### src/rtl/switch_route_arbiter_if.sv
// Request/grant bundle between the switch datapath and switch_route_arbiter.
// master drives requests and readiness; slave (the arbiter) drives routes and status.
interface switch_route_arbiter_if #(
    parameter int NUM_IN  = 2,
    parameter int NUM_OUT = 2,
    parameter int DEST_W  = 1
);
    logic [NUM_IN-1:0]         in_valid;
    logic [NUM_IN*DEST_W-1:0]  in_dest;
    logic [NUM_OUT-1:0]        out_ready;
    logic [NUM_OUT*NUM_IN-1:0] route_table;
    logic [NUM_OUT-1:0]        busy;
    logic                      error_valid;
    logic [15:0]               error_code;
    logic [NUM_OUT*16-1:0]     stat_xfer;

    modport master (
        output in_valid, in_dest, out_ready,
        input  route_table, busy, error_valid, error_code, stat_xfer
    );

    modport slave (
        input  in_valid, in_dest, out_ready,
        output route_table, busy, error_valid, error_code, stat_xfer
    );
endinterface

### src/rtl/switch_route_arbiter.sv
// Per-output round-robin route arbiter driving the switch cfg_route_table.
// Optional per-output transfer counters are built when LOOM_SWITCH_ARB_STATS_EN is defined.
module switch_route_arbiter #(
    parameter int NUM_IN  = 2,
    parameter int NUM_OUT = 2,
    parameter int DEST_W  = 1
) (
    input  logic                   clk,
    input  logic                   rst,
    switch_route_arbiter_if.slave  bus
);
    localparam int IDX_W = (NUM_IN > 1) ? $clog2(NUM_IN) : 1;

    typedef enum logic {
        ST_IDLE,
        ST_LOCKED
    } state_t;

    state_t            r_state     [NUM_OUT];
    logic [IDX_W-1:0]  r_owner     [NUM_OUT];
    logic [IDX_W-1:0]  r_ptr       [NUM_OUT];
    state_t            w_state_nxt [NUM_OUT];
    logic [IDX_W-1:0]  w_owner_nxt [NUM_OUT];
    logic [IDX_W-1:0]  w_ptr_nxt   [NUM_OUT];
    logic [NUM_IN-1:0] w_req       [NUM_OUT];
    logic [NUM_OUT-1:0] w_done;
    logic [NUM_OUT-1:0] w_abandon;
    logic [NUM_IN-1:0]  w_bad;
    logic               r_error_valid;
    logic [15:0]        r_error_code;

    // Request matrix; out-of-range destinations are flagged and never request anything.
    always_comb begin
        w_bad = '0;
        for (int unsigned j = 0; j < NUM_OUT; j++) begin
            w_req[j] = '0;
        end
        for (int unsigned i = 0; i < NUM_IN; i++) begin
            if (bus.in_valid[i]) begin
                if (32'(bus.in_dest[i*DEST_W +: DEST_W]) >= 32'(NUM_OUT)) begin
                    w_bad[i] = 1'b1;
                end else begin
                    for (int unsigned j = 0; j < NUM_OUT; j++) begin
                        if (bus.in_dest[i*DEST_W +: DEST_W] == DEST_W'(j)) begin
                            w_req[j][i] = 1'b1;
                        end
                    end
                end
            end
        end
    end

    always_comb begin : next_state
        int unsigned idx;
        logic        found;
        idx   = 0;
        found = 1'b0;
        for (int unsigned j = 0; j < NUM_OUT; j++) begin
            w_state_nxt[j] = r_state[j];
            w_owner_nxt[j] = r_owner[j];
            w_ptr_nxt[j]   = r_ptr[j];
            w_done[j]      = 1'b0;
            w_abandon[j]   = 1'b0;
            case (r_state[j])
                ST_IDLE: begin
                    found = 1'b0;
                    for (int unsigned k = 0; k < NUM_IN; k++) begin
                        idx = 32'(r_ptr[j]) + k;
                        if (idx >= 32'(NUM_IN)) begin
                            idx = idx - 32'(NUM_IN);
                        end
                        if (!found && w_req[j][IDX_W'(idx)]) begin
                            found          = 1'b1;
                            w_owner_nxt[j] = IDX_W'(idx);
                        end
                    end
                    if (found) begin
                        w_state_nxt[j] = ST_LOCKED;
                    end
                end
                ST_LOCKED: begin
                    // Grant is held regardless of the owner's current destination.
                    if (bus.in_valid[r_owner[j]] && bus.out_ready[j]) begin
                        w_done[j]      = 1'b1;
                        w_state_nxt[j] = ST_IDLE;
                    end else if (!bus.in_valid[r_owner[j]]) begin
                        w_abandon[j]   = 1'b1;
                        w_state_nxt[j] = ST_IDLE;
                    end
                end
                default: begin
                    w_state_nxt[j] = ST_IDLE;
                end
            endcase
            if (w_done[j]) begin
                w_ptr_nxt[j] = (r_owner[j] == IDX_W'(NUM_IN - 1)) ? '0
                                                                  : r_owner[j] + IDX_W'(1);
            end
        end
    end

    always_ff @(posedge clk) begin : state_reg
        for (int unsigned j = 0; j < NUM_OUT; j++) begin
            if (rst) begin
                r_state[j] <= ST_IDLE;
                r_owner[j] <= '0;
                r_ptr[j]   <= '0;
            end else begin
                r_state[j] <= w_state_nxt[j];
                r_owner[j] <= w_owner_nxt[j];
                r_ptr[j]   <= w_ptr_nxt[j];
            end
        end
    end

    // First error wins; a bad destination outranks an abandonment in the same cycle.
    always_ff @(posedge clk) begin
        if (rst) begin
            r_error_valid <= 1'b0;
            r_error_code  <= '0;
        end else if (!r_error_valid) begin
            if (|w_bad) begin
                r_error_valid <= 1'b1;
                r_error_code  <= 16'h0001;
            end else if (|w_abandon) begin
                r_error_valid <= 1'b1;
                r_error_code  <= 16'h0002;
            end
        end
    end

    always_comb begin : outputs
        bus.route_table = '0;
        bus.busy        = '0;
        for (int unsigned j = 0; j < NUM_OUT; j++) begin
            bus.busy[j] = (r_state[j] == ST_LOCKED);
            for (int unsigned i = 0; i < NUM_IN; i++) begin
                bus.route_table[j*NUM_IN + i] = (r_state[j] == ST_LOCKED) &&
                                                (r_owner[j] == IDX_W'(i));
            end
        end
        bus.error_valid = r_error_valid;
        bus.error_code  = r_error_code;
    end

`ifdef LOOM_SWITCH_ARB_STATS_EN
    logic [15:0] r_stat [NUM_OUT];

    always_ff @(posedge clk) begin
        for (int unsigned j = 0; j < NUM_OUT; j++) begin
            if (rst) begin
                r_stat[j] <= '0;
            end else if (w_done[j] && (r_stat[j] != 16'hFFFF)) begin
                r_stat[j] <= r_stat[j] + 16'd1;
            end
        end
    end

    always_comb begin
        bus.stat_xfer = '0;
        for (int unsigned j = 0; j < NUM_OUT; j++) begin
            bus.stat_xfer[j*16 +: 16] = r_stat[j];
        end
    end
`else
    assign bus.stat_xfer = '0;
`endif

endmodule

### src/flat_wrapper.sv
// flat-port wrapper written by rule: the top's interface ports become plain ports
module switch_route_arbiter_flat 
#(
    parameter int NUM_IN  = 2,
    parameter int NUM_OUT = 2,
    parameter int DEST_W  = 1
)
  (clk, rst, bus_in_valid, bus_in_dest, bus_out_ready, bus_route_table, bus_busy, bus_error_valid, bus_error_code, bus_stat_xfer);
  switch_route_arbiter_if #(.NUM_IN(NUM_IN), .NUM_OUT(NUM_OUT), .DEST_W(DEST_W)) bus_i ();
  input  logic clk;
  input  logic rst;
  input wire logic [$bits(bus_i.in_valid)-1:0] bus_in_valid;
  input wire logic [$bits(bus_i.in_dest)-1:0] bus_in_dest;
  input wire logic [$bits(bus_i.out_ready)-1:0] bus_out_ready;
  output wire logic [$bits(bus_i.route_table)-1:0] bus_route_table;
  output wire logic [$bits(bus_i.busy)-1:0] bus_busy;
  output wire logic [$bits(bus_i.error_valid)-1:0] bus_error_valid;
  output wire logic [$bits(bus_i.error_code)-1:0] bus_error_code;
  output wire logic [$bits(bus_i.stat_xfer)-1:0] bus_stat_xfer;
  assign bus_i.in_valid = bus_in_valid;
  assign bus_i.in_dest = bus_in_dest;
  assign bus_i.out_ready = bus_out_ready;
  assign bus_route_table = bus_i.route_table;
  assign bus_busy = bus_i.busy;
  assign bus_error_valid = bus_i.error_valid;
  assign bus_error_code = bus_i.error_code;
  assign bus_stat_xfer = bus_i.stat_xfer;
  switch_route_arbiter #(.NUM_IN(NUM_IN), .NUM_OUT(NUM_OUT), .DEST_W(DEST_W)) u_core (.clk(clk), .rst(rst), .bus(bus_i));
endmodule
### config.mk
export PLATFORM = ihp-sg13g2
export DESIGN_NAME = switch_route_arbiter_flat
export DESIGN_NICKNAME = d
export VERILOG_FILES = /design/src/rtl/switch_route_arbiter_if.sv /design/src/rtl/switch_route_arbiter.sv /design/src/flat_wrapper.sv
export SDC_FILE = /design/constraint.sdc
export NUM_CORES = 1
export LEC_CHECK = 0
export ABC_AREA = 1
export BUFFER_PORTS_ARGS = -buffer_cell sg13g2_buf_2
export CAP_MARGIN = 0
export CORE_AREA = 18 18 81 84
export CTS_CLUSTER_SIZE = 4
export DETAILED_ROUTE_END_ITERATION = 12
export DIE_AREA = 0 0 99 102
export GPL_TIMING_DRIVEN = 1
export PLACE_DENSITY = 0.71
export SYNTH_ARGS = -nofsm -noshare
export SYNTH_HDL_FRONTEND = slang
export SYNTH_SLANG_ARGS = --single-unit
### constraint.sdc
create_clock -name clk -period 0.92 [get_ports clk]
set_input_delay 0.138 -clock clk [delete_from_list [all_inputs] [get_ports clk]]
set_output_delay 0.138 -clock clk [all_outputs]
set_load 0.005 [all_outputs]
Word-level counts from Yosys, hierarchy flattened

Memories as Yosys holds them, arrays and structs flattened.
Index checks and enable logic that the tools add are counted.

Output and inout bits: 55
Bits in latches: 0
Register bits: 2
Memory bits (writable): 6
Memories kept: 3
Word-level logic and storage cells: 121
Input bits: 8
ROM bits: 0

Memories:

| name           | depth | bits a word | rd ports | clocked after Yosys merged registers in | write ports | line                       | source |
|---|---|---|---|---|---|---|---|
| u_core.r_owner | 2     | 1           | 2        | 0                                       | 2           | switch_route_arbiter.sv:20 | `logic [IDX_W-1:0] r_owner [NUM_OUT];` |
| u_core.r_ptr   | 2     | 1           | 2        | 0                                       | 2           | switch_route_arbiter.sv:21 | `logic [IDX_W-1:0] r_ptr [NUM_OUT];` |
| u_core.r_state | 2     | 1           | 2        | 0                                       | 2           | switch_route_arbiter.sv:19 | `state_t r_state [NUM_OUT];` |

Shift-type cells: 0
Add/sub/neg operators: 8
Multiplexer cells: 75
$lt $le $gt $ge: 10
Equal/unequal tests: 0
Reductions and logical operators: 12
Bitwise operators: 11
Div/mod/pow operators: 0
Multipliers: 0

Operators with widths:

| cell                                                                                | number |
|---|---|
| 1-bit 2-to-1 mux                                                                    | 73 |
| 1-bit by 2-bit < comparator with 1-bit output, second input constant                | 6 |
| 1-bit logical AND                                                                   | 8 |
| 1-bit bitwise OR                                                                    | 6 |
| 1-bit inverter                                                                      | 5 |
| 1-bit by 1-bit adder with 2-bit output, second input constant                       | 2 |
| 1-bit by 2-bit greater-or-equal comparator with 1-bit output, second input constant | 2 |
| 2-bit greater-or-equal comparator, second input constant                            | 2 |
| 1-bit case mux with 2 select lines                                                  | 2 |
| 1-bit subtractor, second input constant                                             | 4 |
| 1-bit adder, second input constant                                                  | 2 |
| 1-bit zero test                                                                     | 2 |
| 2-bit AND reduction                                                                 | 1 |
| 2-bit OR reduction                                                                  | 1 |

Longest topological paths before layout

Gate-level depths: netlist of run 1.
An unclocked memory read counts as a cell.

Depth in word-level cells: 15
Depth in mapped cells: 7
Gate-level depth less buffers: 7

Worst setup path after synthesis of run 1

Ideal clock, no wire load.

Path type: flip-flop to flip-flop
Start point: mem u_core.r_owner[0] (netlist bit)
End point: mem u_core.r_ptr[0] (netlist bit)
Period minus slack after synthesis: 673 ps
Path buffers: 0
Required time: 800 ps
Data arrival time: 553 ps
Setup time: 120 ps
Stages on the path, launching flop included: 7
Slack: 247 ps
Cell sequence: dfrbpq_1 -> nand2_2 -> nand2_2 -> nand3_1 -> nand2b_1 -> nand2_1 -> nor2_1

RTL lines:

| what               | line |
|---|---|
| start: declaration | switch_route_arbiter.sv:20 |
| end: declaration   | switch_route_arbiter.sv:21 |

==> results of run 1 <==
[sequential cells by signal, summed over array words and instances (netlist names)]
name	cells
u_core.bus.error_valid	1
u_core.r_state	2
u_core.bus.error_code	1
u_core.r_ptr	2
u_core.r_owner	2
[metal layers]
layer   track usage (%)  wire (um)  up-vias
Metal1                -          -      291
Metal2            9.497       1475      191
Metal3            5.314       1115        4
Metal4                0          9        0
Metal5                0          0        -
[path summary, 6_finish.rpt]
path                                            to  depth (start not counted)                             startpoint  slack [ns]
max                             bus_route_table[0]                          2           u_core.r_state[0]$_SDFF_PP0_        0.15
min          u_core.bus.error_code[1]$_SDFFE_PP0P_                          2                                    rst        0.15
max reg2reg           u_core.r_ptr[1]$_SDFFE_PP0P_                          6         u_core.r_owner[1]$_SDFFE_PP0P_        0.17
min reg2reg  u_core.bus.error_code[1]$_SDFFE_PP0P_                          2  u_core.bus.error_code[1]$_SDFFE_PP0P_        0.29
[cell type report]
| class | count | share of cell area, % |
|---|---|---|
| flip-flops and latches | 8 | 27.91 |
| clock buffers | 3 | 1.938 |
| tie cells | 55 | 28.42 |
| multi-input cells | 45 | 28.17 |
| inverters | 8 | 3.876 |
| repair buffers | 15 | 9.690 |
[stage by stage]
step | power [mW] | area, um2 | worst slack (ns) | std cells | util (%)
2_1_floorplan | 0.6247 | 1597 | 0.2473 | 165 | -
3_3_place_gp | 0.6255 | 1377 | 0.1947 | 131 | 34.34
3_5_place_dp | 0.6283 | 1377 | 0.1672 | 131 | 34.34
4_1_cts | 0.7709 | 1404 | 0.1251 | 134 | 35.02
5_1_grt | 0.8211 | 1404 | 0.06393 | 134 | 35.02
6_report | 0.7701 | 1404 | 0.1483 | 134 | 35.02
[logic make-up (layout without fill, tap and decap cells)]
family                 count (synthesis)  in the layout  share of synthesized area [%]
and+or+nand+nor                       37             37                          26.35
AOI/OAI and AO/OA                      8              8                          6.287
other                                  2             55                          1.198
DFF                                    8              8                          32.34
buffers and inverters                 57             26                          33.83
[cells in the mapped netlist]
master | n | area, um2
buf_1 | 49 | 355.6
nand2_1 | 10 | 72.58
nor2_1 | 9 | 65.32
dfrbpq_1 | 8 | 391.9
inv_1 | 6 | 32.66
nand2_2 | 6 | 65.32
a21oi_1 | 5 | 45.36
nand3_1 | 4 | 36.29
nand2b_1 | 3 | 27.22
inv_4 | 2 | 21.77
nand3b_1 | 2 | 25.40
nor2b_1 | 2 | 18.14
o21ai_1 | 2 | 18.14
a21o_1 | 1 | 12.70
nor3_1 | 1 | 9.072
tiehi | 1 | 7.258
tielo | 1 | 7.258
[where the power goes]
group          internal, mW  switching, mW
combinational        0.0429         0.0721
sequential            0.497         0.0167
clock                0.0645         0.0763
==> flow_summary.yaml, run 1 <==
timing:
  hold_violations: 0
  rsz0062_at_grt: "false"
  fin_crit_ns: 0.7717
  final-max-slew-violation-count: 0
  clock.fmax_mhz: 1296
  fin_setup_tns_ns: 0
  drv_fanout: 0
  worstMarginPinSlew_ns: 0.1391
  setup_viol: 0
  min_period_over_period_pct: 83.88
  finalHoldWorstSlack_ns: 0.1519
  slew-limit-headroom_pct: 94.45
  skew_ns: 0.001689
cells_and_area:
  diodes: 0
  multi_input_area_um2: 395.5
  final_cell_mix: "tielo (47), buf_2 (18), nand2_1 (10)"
  syn2layout_area_growth_pct: 15.87
  final-seq-area_um2: 391.9
  mostFrequentLayoutCell: "tielo"
  fill_cells: 287
  drive_gt1_share_pct: 19.40
  layout.nets: 144
clock_tree:
  clock_sinks: 8
  postCtsSetupRepairBufs: 0
  htreeDepth: 1
  cts.reportedPaths.clkPinSlew_ns: 0.05
  cts_resized: 0
  clock_latency_ns: 0.15
  hold_buffers: 0
  cts_made_buffers: 3
  cts_buffer_depth: 2
  cts_tree: "built"
  clockRootBuffer: "buf_2"
drt:
  via_count: 486
  drtIter0Drc: 25
  drtPass1Iterations: 3
  routed_wl_um: 2599
  antenna_left: 0
  wl_per_cell_um: 19.40
  viasPerCell: 3.627
  drc: 0
power_and_ir_drop:
  p_leak_nw: 162.9
  power.density_mw_per_mm2: 548.4
  ir_drop_mv: 2.124
critical_path:
  worst_ep_required_time_ns: 0.78
  crit_slowest_cell: "dfrbpq_1"
  cpPeakStageDelay_ns: 0.26
  startpoint_type: "register"
  crit_type: "reg -> out"
  path_cells: "nor2b_1 -> buf_2"
  crit_family: "flip-flops"
  worst_setup_path_end_kind: "output pin"
  arrival_ns: 0.63
  path_max_fanout: 8
  crit_buf_inv: 1
placed_design:
  place_congestion: 0.5511
  hpwl_um: 2270
  portBuffers: 15
grt:
  grt_max_degree: 9
  grt_first_pass_wirelength_um: 3686
  antenna_found_initial: 0
  track_usage_pct: 3.598
  gr-total-overflow: 0
  grt_pass1_vias: 521
synthesis:
  synthCells: 112
  syn_area_mm2: 0.001212
  synth-seq-cells: 8
  avgSynthCellArea_um2: 10.82
  ys_warn_count: 1
  synth_cell_types: 17
  seq_area_frac_synth_pct: 32.34
run:
  cap_violations: 0
floorplanning:
  nWellTaps: 0
  pin_count: 63
  initial_core_util_pct: 30.23
  die_x_um: 99
  chipHeight_um: 102
  rows: 17
  dieArea_mm2: 0.01010
  core-area_mm2: 0.004010
min_path:
  worst_hold_path_type: "in -> reg"
run_status:
  status: "complete, no violations"
No activity file was read; power rests on OpenSTA's default activity.
==> run 2, diff against run 1 <==
--- a/config.mk
+++ b/config.mk
@@ -5,7 +5,7 @@
 export SDC_FILE = /design/constraint.sdc
 export NUM_CORES = 1
 export LEC_CHECK = 0
-export ABC_AREA = 1
+export ABC_AREA = 0
 export BUFFER_PORTS_ARGS = -buffer_cell sg13g2_buf_2
 export CAP_MARGIN = 0
 export CORE_AREA = 18 18 81 84
@@ -13,7 +13,7 @@
 export DETAILED_ROUTE_END_ITERATION = 12
 export DIE_AREA = 0 0 99 102
 export GPL_TIMING_DRIVEN = 1
-export PLACE_DENSITY = 0.71
+export PLACE_DENSITY = 0.7
 export SYNTH_ARGS = -nofsm -noshare
 export SYNTH_HDL_FRONTEND = slang
 export SYNTH_SLANG_ARGS = --single-unit
==> constraint.sdc (replaced) <==
create_clock -name clk -period 0.8 [get_ports clk]
set_input_delay 0.12 -clock clk [delete_from_list [all_inputs] [get_ports clk]]
set_output_delay 0.12 -clock clk [all_outputs]
set_load 0.005 [all_outputs]
==> run 2 against run 1 <==
First-iteration DRC count is 24% lower. Via count is 1.6% higher. Non-clock buffer count is 8 higher. Area after synthesis shrank 1.0%. Flip-flop and latch count did not move. Clock power grew 13%. Sequential share of layout area decreased by 0.76 points. Sequential power is 15% higher. Power up 18%. Critical path type is now reg -> reg.
==> flow_summary.yaml, run 2 <==
cells_and_area:
  final_cell_mix: "tielo (47), buf_2 (21), tiehi (8)"
  fill_cells: 280
  mostFrequentLayoutCell: "tielo"
  utilization_pct: 36.33
  layout.nets: 142
  syn2layout_area_growth_pct: 21.48
  drive_gt1_share_pct: 21.21
  final_cells: 132
  design_area_mm2: 0.001457
  diodes: 0
  largest_registers: "u_core.r_owner x2, u_core.r_ptr x2, u_core.r_state x2"
run:
  cap_violations: 0
grt:
  antenna_found_initial: 0
  grt_pass1_vias: 565
  grt_first_pass_wirelength_um: 3967
  gr-total-overflow: 0
  track_usage_pct: 3.765
  grt_max_degree: 8
synthesis:
  ys_warn_count: 1
  seq_area_frac_synth_pct: 32.68
  synthCells: 103
  synth_area_leaders: "dfrbpq_1 (33%), buf_1 (30%), mux2_1 (4.5%), o21ai_1 (4.5%), nand3b_1 (4.2%)"
  yosysTopAreaCell: "dfrbpq_1"
  synthTopCellsByCount: "buf_1 (49), dfrbpq_1 (8), o21ai_1 (6)"
  synthFlopType: "dfrbpq_1"
  synth_top_area_share_pct: 32.68
  syn_area_mm2: 0.001199
  synth-seq-cells: 8
  synth_most_common_cell: "buf_1"
  avgSynthCellArea_um2: 11.64
  synth_cell_types: 22
floorplanning:
  chipHeight_um: 102
  nWellTaps: 0
  rows: 17
  die_x_um: 99
  initial_core_util_pct: 29.91
  dieArea_mm2: 0.01010
  core-area_mm2: 0.004010
  pin_count: 63
timing:
  min_period_over_period_pct: 96.17
  final-max-slew-violation-count: 0
  fin_crit_ns: 0.7694
  rsz0062_at_grt: "true"
  drv_fanout: 0
  hold_violations: 0
  slew-limit-headroom_pct: 96.10
  setup_viol: 0
  skew_ns: 0.009094
  clock.fmax_mhz: 1300
  worstMarginPinSlew_ns: 0.09786
  setup_slack_ns: 0.03062
drt:
  routed_wl_um: 2759
  wl_per_cell_um: 20.90
  antenna_left: 0
  metal4_length_um: 6
  wl_metal2_um: 1599
  drc: 0
  route.top_layer_used: "Metal4"
  viasPerCell: 3.742
  via_count: 494
  drtPass1Iterations: 4
  dr_wl_metal3_um: 1152
  drtIter0Drc: 19
clock_tree:
  htreeDepth: 1
  clock_latency_ns: 0.16
  cts.reportedPaths.clkPinSlew_ns: 0.05
  cts_made_buffers: 3
  cts_tree: "built"
  clockRootBuffer: "buf_2"
  cts_buffer_depth: 2
  clock_sinks: 8
  hold_buffers: 0
placed_design:
  place_congestion: 0.5448
  hpwl_um: 2466
  place_inst: 127
  portBuffers: 15
  postPlaceCellArea_mm2: 0.001399
  dp_slack_ns: 0.02294
critical_path:
  startpoint: "u_core.r_owner[1]$_SDFFE_PP0P_"
  path_max_fanout: 3
  reg2reg_to: "u_core.r_ptr[1]$_SDFFE_PP0P_"
  worst_setup_path_end_kind: "register"
  r2r_start: "u_core.r_owner[1]$_SDFFE_PP0P_"
  worst_ep_required_time_ns: 0.83
  arrival_ns: 0.80
  worstSetupEndpoint: "u_core.r_ptr[1]$_SDFFE_PP0P_"
  worstRegToRegCells: 4
  r2r_slack_ns: 0.03
  crit_type: "reg -> reg"
  startpoint_type: "register"
power_and_ir_drop:
  ir_drop_mv: 2.912
  p_leak_nw: 159.3
  power.density_mw_per_mm2: 623.8
min_path:
  worst_hold_path_type: "in -> reg"
run_status:
  status: "complete, no violations"
run 2: cell type report:
cell class                 count  area (um2)  share of cell area, %
clock buffer                   3       27.22                  1.868
inverter                       4       21.77                  1.494
multi-input combinational     39       413.7                  28.39
sequential                     8       395.5                  27.15
tie                           55       399.2                  27.40
timing repair buffer          23       199.6                  13.70
run 2: worst min-delay path by stage:
stage	slack, ns	endpoint	depth (start not counted)	from
global placement	0.28	u_core.bus.error_code[1]$_SDFFE_PP0P_	2	u_core.bus.error_code[1]$_SDFFE_PP0P_
detailed placement	0.29	u_core.bus.error_code[1]$_SDFFE_PP0P_	2	u_core.bus.error_code[1]$_SDFFE_PP0P_
finish	0.15	u_core.bus.error_valid$_SDFF_PP0_	2	rst
global route	0.16	u_core.bus.error_valid$_SDFF_PP0_	2	rst
CTS	0.15	u_core.bus.error_valid$_SDFF_PP0_	2	rst
floorplan	0.25	u_core.r_owner[0]$_SDFFE_PP0P_	3	bus_in_dest[1]
run 2: logic make-up (layout without fill, tap and decap cells):
logic type | Yosys count | in the layout | share of synthesized area (%)
AOI/OAI and AO/OA | 10 | 10 | 8.015
muxes | 4 | 4 | 6.203
and+or+nand+nor | 25 | 25 | 19.67
DFF | 8 | 8 | 32.68
buffers and inverters | 54 | 30 | 32.22
other | 2 | 55 | 1.210
run 2: routing by layer:
layer	vias up	track usage (%)
Metal1	287	-
Metal2	205	9.732
Metal3	2	5.723
Metal4	0	0
Metal5	-	0
run 2: through the flow:
step                      setup TNS (ns)  hold WS [ns]  power (mW)
final                                  0        0.1515      0.9089
after global routing            -0.02774        0.1559      0.9620
after CTS                              0        0.1515      0.8944
after detailed placement               0        0.2870      0.7355
after global placement                 0        0.2766      0.7312
after floorplan                        0        0.2511      0.7234
run 2: worst max-delay path, cell delays in order, from the launching register on:
cell      delay, ns
dfrbpq_2       0.21
mux2_2         0.18
nand3_1        0.05
mux2_1         0.17
nor2_2         0.04
run 2: repair_timing:
action / 4_1_cts / 5_1_grt
setup endpoints to repair: 0 / 8
resized for setup: 0 / 7
setup buffers: 0 / 2
run 2: report_power, final:
part | switching, mW | internal, mW | total, mW
combinational | 0.0894 | 0.0679 | 0.157
clock | 0.0860 | 0.0742 | 0.160
sequential | 0.0143 | 0.577 | 0.591
==> run 3, diff against run 2 <==
--- a/config.mk
+++ b/config.mk
@@ -13,6 +13,7 @@
 export DETAILED_ROUTE_END_ITERATION = 12
 export DIE_AREA = 0 0 99 102
 export GPL_TIMING_DRIVEN = 1
+export MAX_ROUTING_LAYER = Metal4
 export PLACE_DENSITY = 0.7
 export SYNTH_ARGS = -nofsm -noshare
 export SYNTH_HDL_FRONTEND = slang
==> constraint.sdc (replaced) <==
create_clock -name clk -period 0.9 [get_ports clk]
set_input_delay 0.135 -clock clk [delete_from_list [all_inputs] [get_ports clk]]
set_output_delay 0.135 -clock clk [all_outputs]
set_load 0.005 [all_outputs]
==> run 3 against run 2 <==
First-iteration DRC count up 26%. Non-clock buffer count is 6 lower. Final cell count is 4.5% lower. Design area fell by 4.1%. Flip-flop and latch count unchanged. Register-to-register slack better by 0.06 ns. Sequential share of layout area grew 0.90 points. Sequential power fell by 11%. Die area did not move. Combinational power decreased by 22%. Critical endpoint is now bus_route_table[0].
==> flow_summary.yaml, run 3 (synthesized netlist as in run 2, its figures left out) <==
cells_and_area:
  diodes: 0
  fill_cells: 281
  utilization_pct: 34.84
  syn2layout_area_growth_pct: 16.49
  mostFrequentLayoutCell: "tielo"
  design_area_mm2: 0.001397
  largest_registers: "u_core.r_owner x2, u_core.r_ptr x2, u_core.r_state x2"
  final_cells: 126
  layout.nets: 136
  final_cell_mix: "tielo (47), buf_2 (18), dfrbpq_1 (8), tiehi (8), o21ai_1 (6)"
  drive_gt1_share_pct: 16.67
timing:
  setup_viol: 0
  min_period_over_period_pct: 90.19
  clock.fmax_mhz: 1232
  setup_slack_ns: 0.08831
  fin_crit_ns: 0.8117
  slew-limit-headroom_pct: 95.38
  rsz0062_at_grt: "false"
  hold_violations: 0
  skew_ns: 0.001554
  drv_fanout: 0
  worstMarginPinSlew_ns: 0.1158
  fin_setup_tns_ns: 0
  final-max-slew-violation-count: 0
drt:
  drtPass1Iterations: 4
  viasPerCell: 3.746
  drc: 0
  drtIter0Drc: 24
  via_count: 472
  antenna_left: 0
  routed_wl_um: 2662
  wl_per_cell_um: 21.13
power_and_ir_drop:
  p_sw_uw: 162.3
  internal-power_uw: 628.5
  p_leak_nw: 162.9
  seqPwrFrac_pct: 66.6
  sw_frac_of_total_pct: 20.52
  clockPowerShare_pct: 17.8
  power_frac_comb_pct: 15.6
  ir_drop_mv: 2.449
  power.density_mw_per_mm2: 566.2
floorplanning:
  core-area_mm2: 0.004010
  nWellTaps: 0
  chipHeight_um: 102
  rows: 17
  pin_count: 63
  initial_core_util_pct: 29.91
  dieArea_mm2: 0.01010
  die_x_um: 99
critical_path:
  path_cells: "nor2b_1 -> buf_2"
  crit_buf_inv: 1
  worst_ep_required_time_ns: 0.76
  arrival_ns: 0.68
  crit_slowest_cell: "dfrbpq_1"
  startpoint_type: "register"
  r2r_start: "u_core.r_owner[0]$_SDFFE_PP0P_"
  crit_type: "reg -> out"
  startpoint: "u_core.r_state[0]$_SDFF_PP0_"
  crit_family: "flip-flops"
  path_max_fanout: 7
  cpPeakStageDelay_ns: 0.24
  worst_setup_path_end_kind: "output pin"
clock_tree:
  cts_resized: 0
  clock_latency_ns: 0.15
  cts_made_buffers: 3
  postCtsSetupRepairBufs: 0
  cts_tree: "built"
  cts_buffer_depth: 2
  clock_sinks: 8
  cts.reportedPaths.clkPinSlew_ns: 0.05
  hold_buffers: 0
  htreeDepth: 1
  clockRootBuffer: "buf_2"
min_path:
  worst_hold_path_type: "in -> reg"
  min-delay-start: "rst"
placed_design:
  place_inst: 123
  place_congestion: 0.6814
  postPlaceCellArea_mm2: 0.001370
  portBuffers: 15
  dp_slack_ns: 0.1037
grt:
  antenna_found_initial: 0
  grt_first_pass_wirelength_um: 3916
  grt_pass1_vias: 543
  grt_max_degree: 8
  track_usage_pct: 5.169
  gr-total-overflow: 0
run_status:
  status: "complete, no violations"
run:
  cap_violations: 0
[run 3: worst paths after layout]
check                                                        endpoint  slack (ns)  depth (start not counted)
worst max-delay path                               bus_route_table[0]        0.09                          2
worst min-delay path                u_core.bus.error_valid$_SDFF_PP0_        0.16                          2
worst max register to register           u_core.r_ptr[0]$_SDFFE_PP0P_        0.09                          4
worst min register to register  u_core.bus.error_code[1]$_SDFFE_PP0P_        0.30                          2
[run 3: layer usage]
metal   part of all wire, %  up-vias  track usage, %  wire (um)
Metal5                    0        -               -          0
Metal2                   56      189           9.873       1489
Metal1                    -      277               -          -
Metal3                   43        6           5.537       1151
Metal4                 0.83        0               0         22
[run 3: through the flow]
step | power, mW | hold WS [ns]
6_report | 0.7910 | 0.1618
5_1_grt | 0.8448 | 0.1715
4_1_cts | 0.7923 | 0.1567
3_5_place_dp | 0.6478 | 0.2816
3_3_place_gp | 0.6450 | 0.2771
2_1_floorplan | 0.6430 | 0.2661
[run 3: final cells by class]
| type | instances | area, um2 | share of cell area [%] |
|---|---|---|---|
| clock buffers | 3 | 27.22 | 1.948 |
| inverters | 4 | 21.77 | 1.558 |
| multi-input cells | 39 | 406.4 | 29.09 |
| flip-flops and latches | 8 | 391.9 | 28.05 |
| tie cells | 55 | 399.2 | 28.57 |
| repair buffers | 17 | 150.6 | 10.78 |
[run 3: power by group through the flow]
stage | clock network [mW] | logic (mW) | registers (mW)
after global placement | 0 | 0.113 | 0.532
after global routing | 0.173 | 0.144 | 0.528
final | 0.141 | 0.123 | 0.527
after detailed placement | 0 | 0.114 | 0.534
after CTS | 0.152 | 0.114 | 0.526
after floorplan | 0 | 0.113 | 0.530
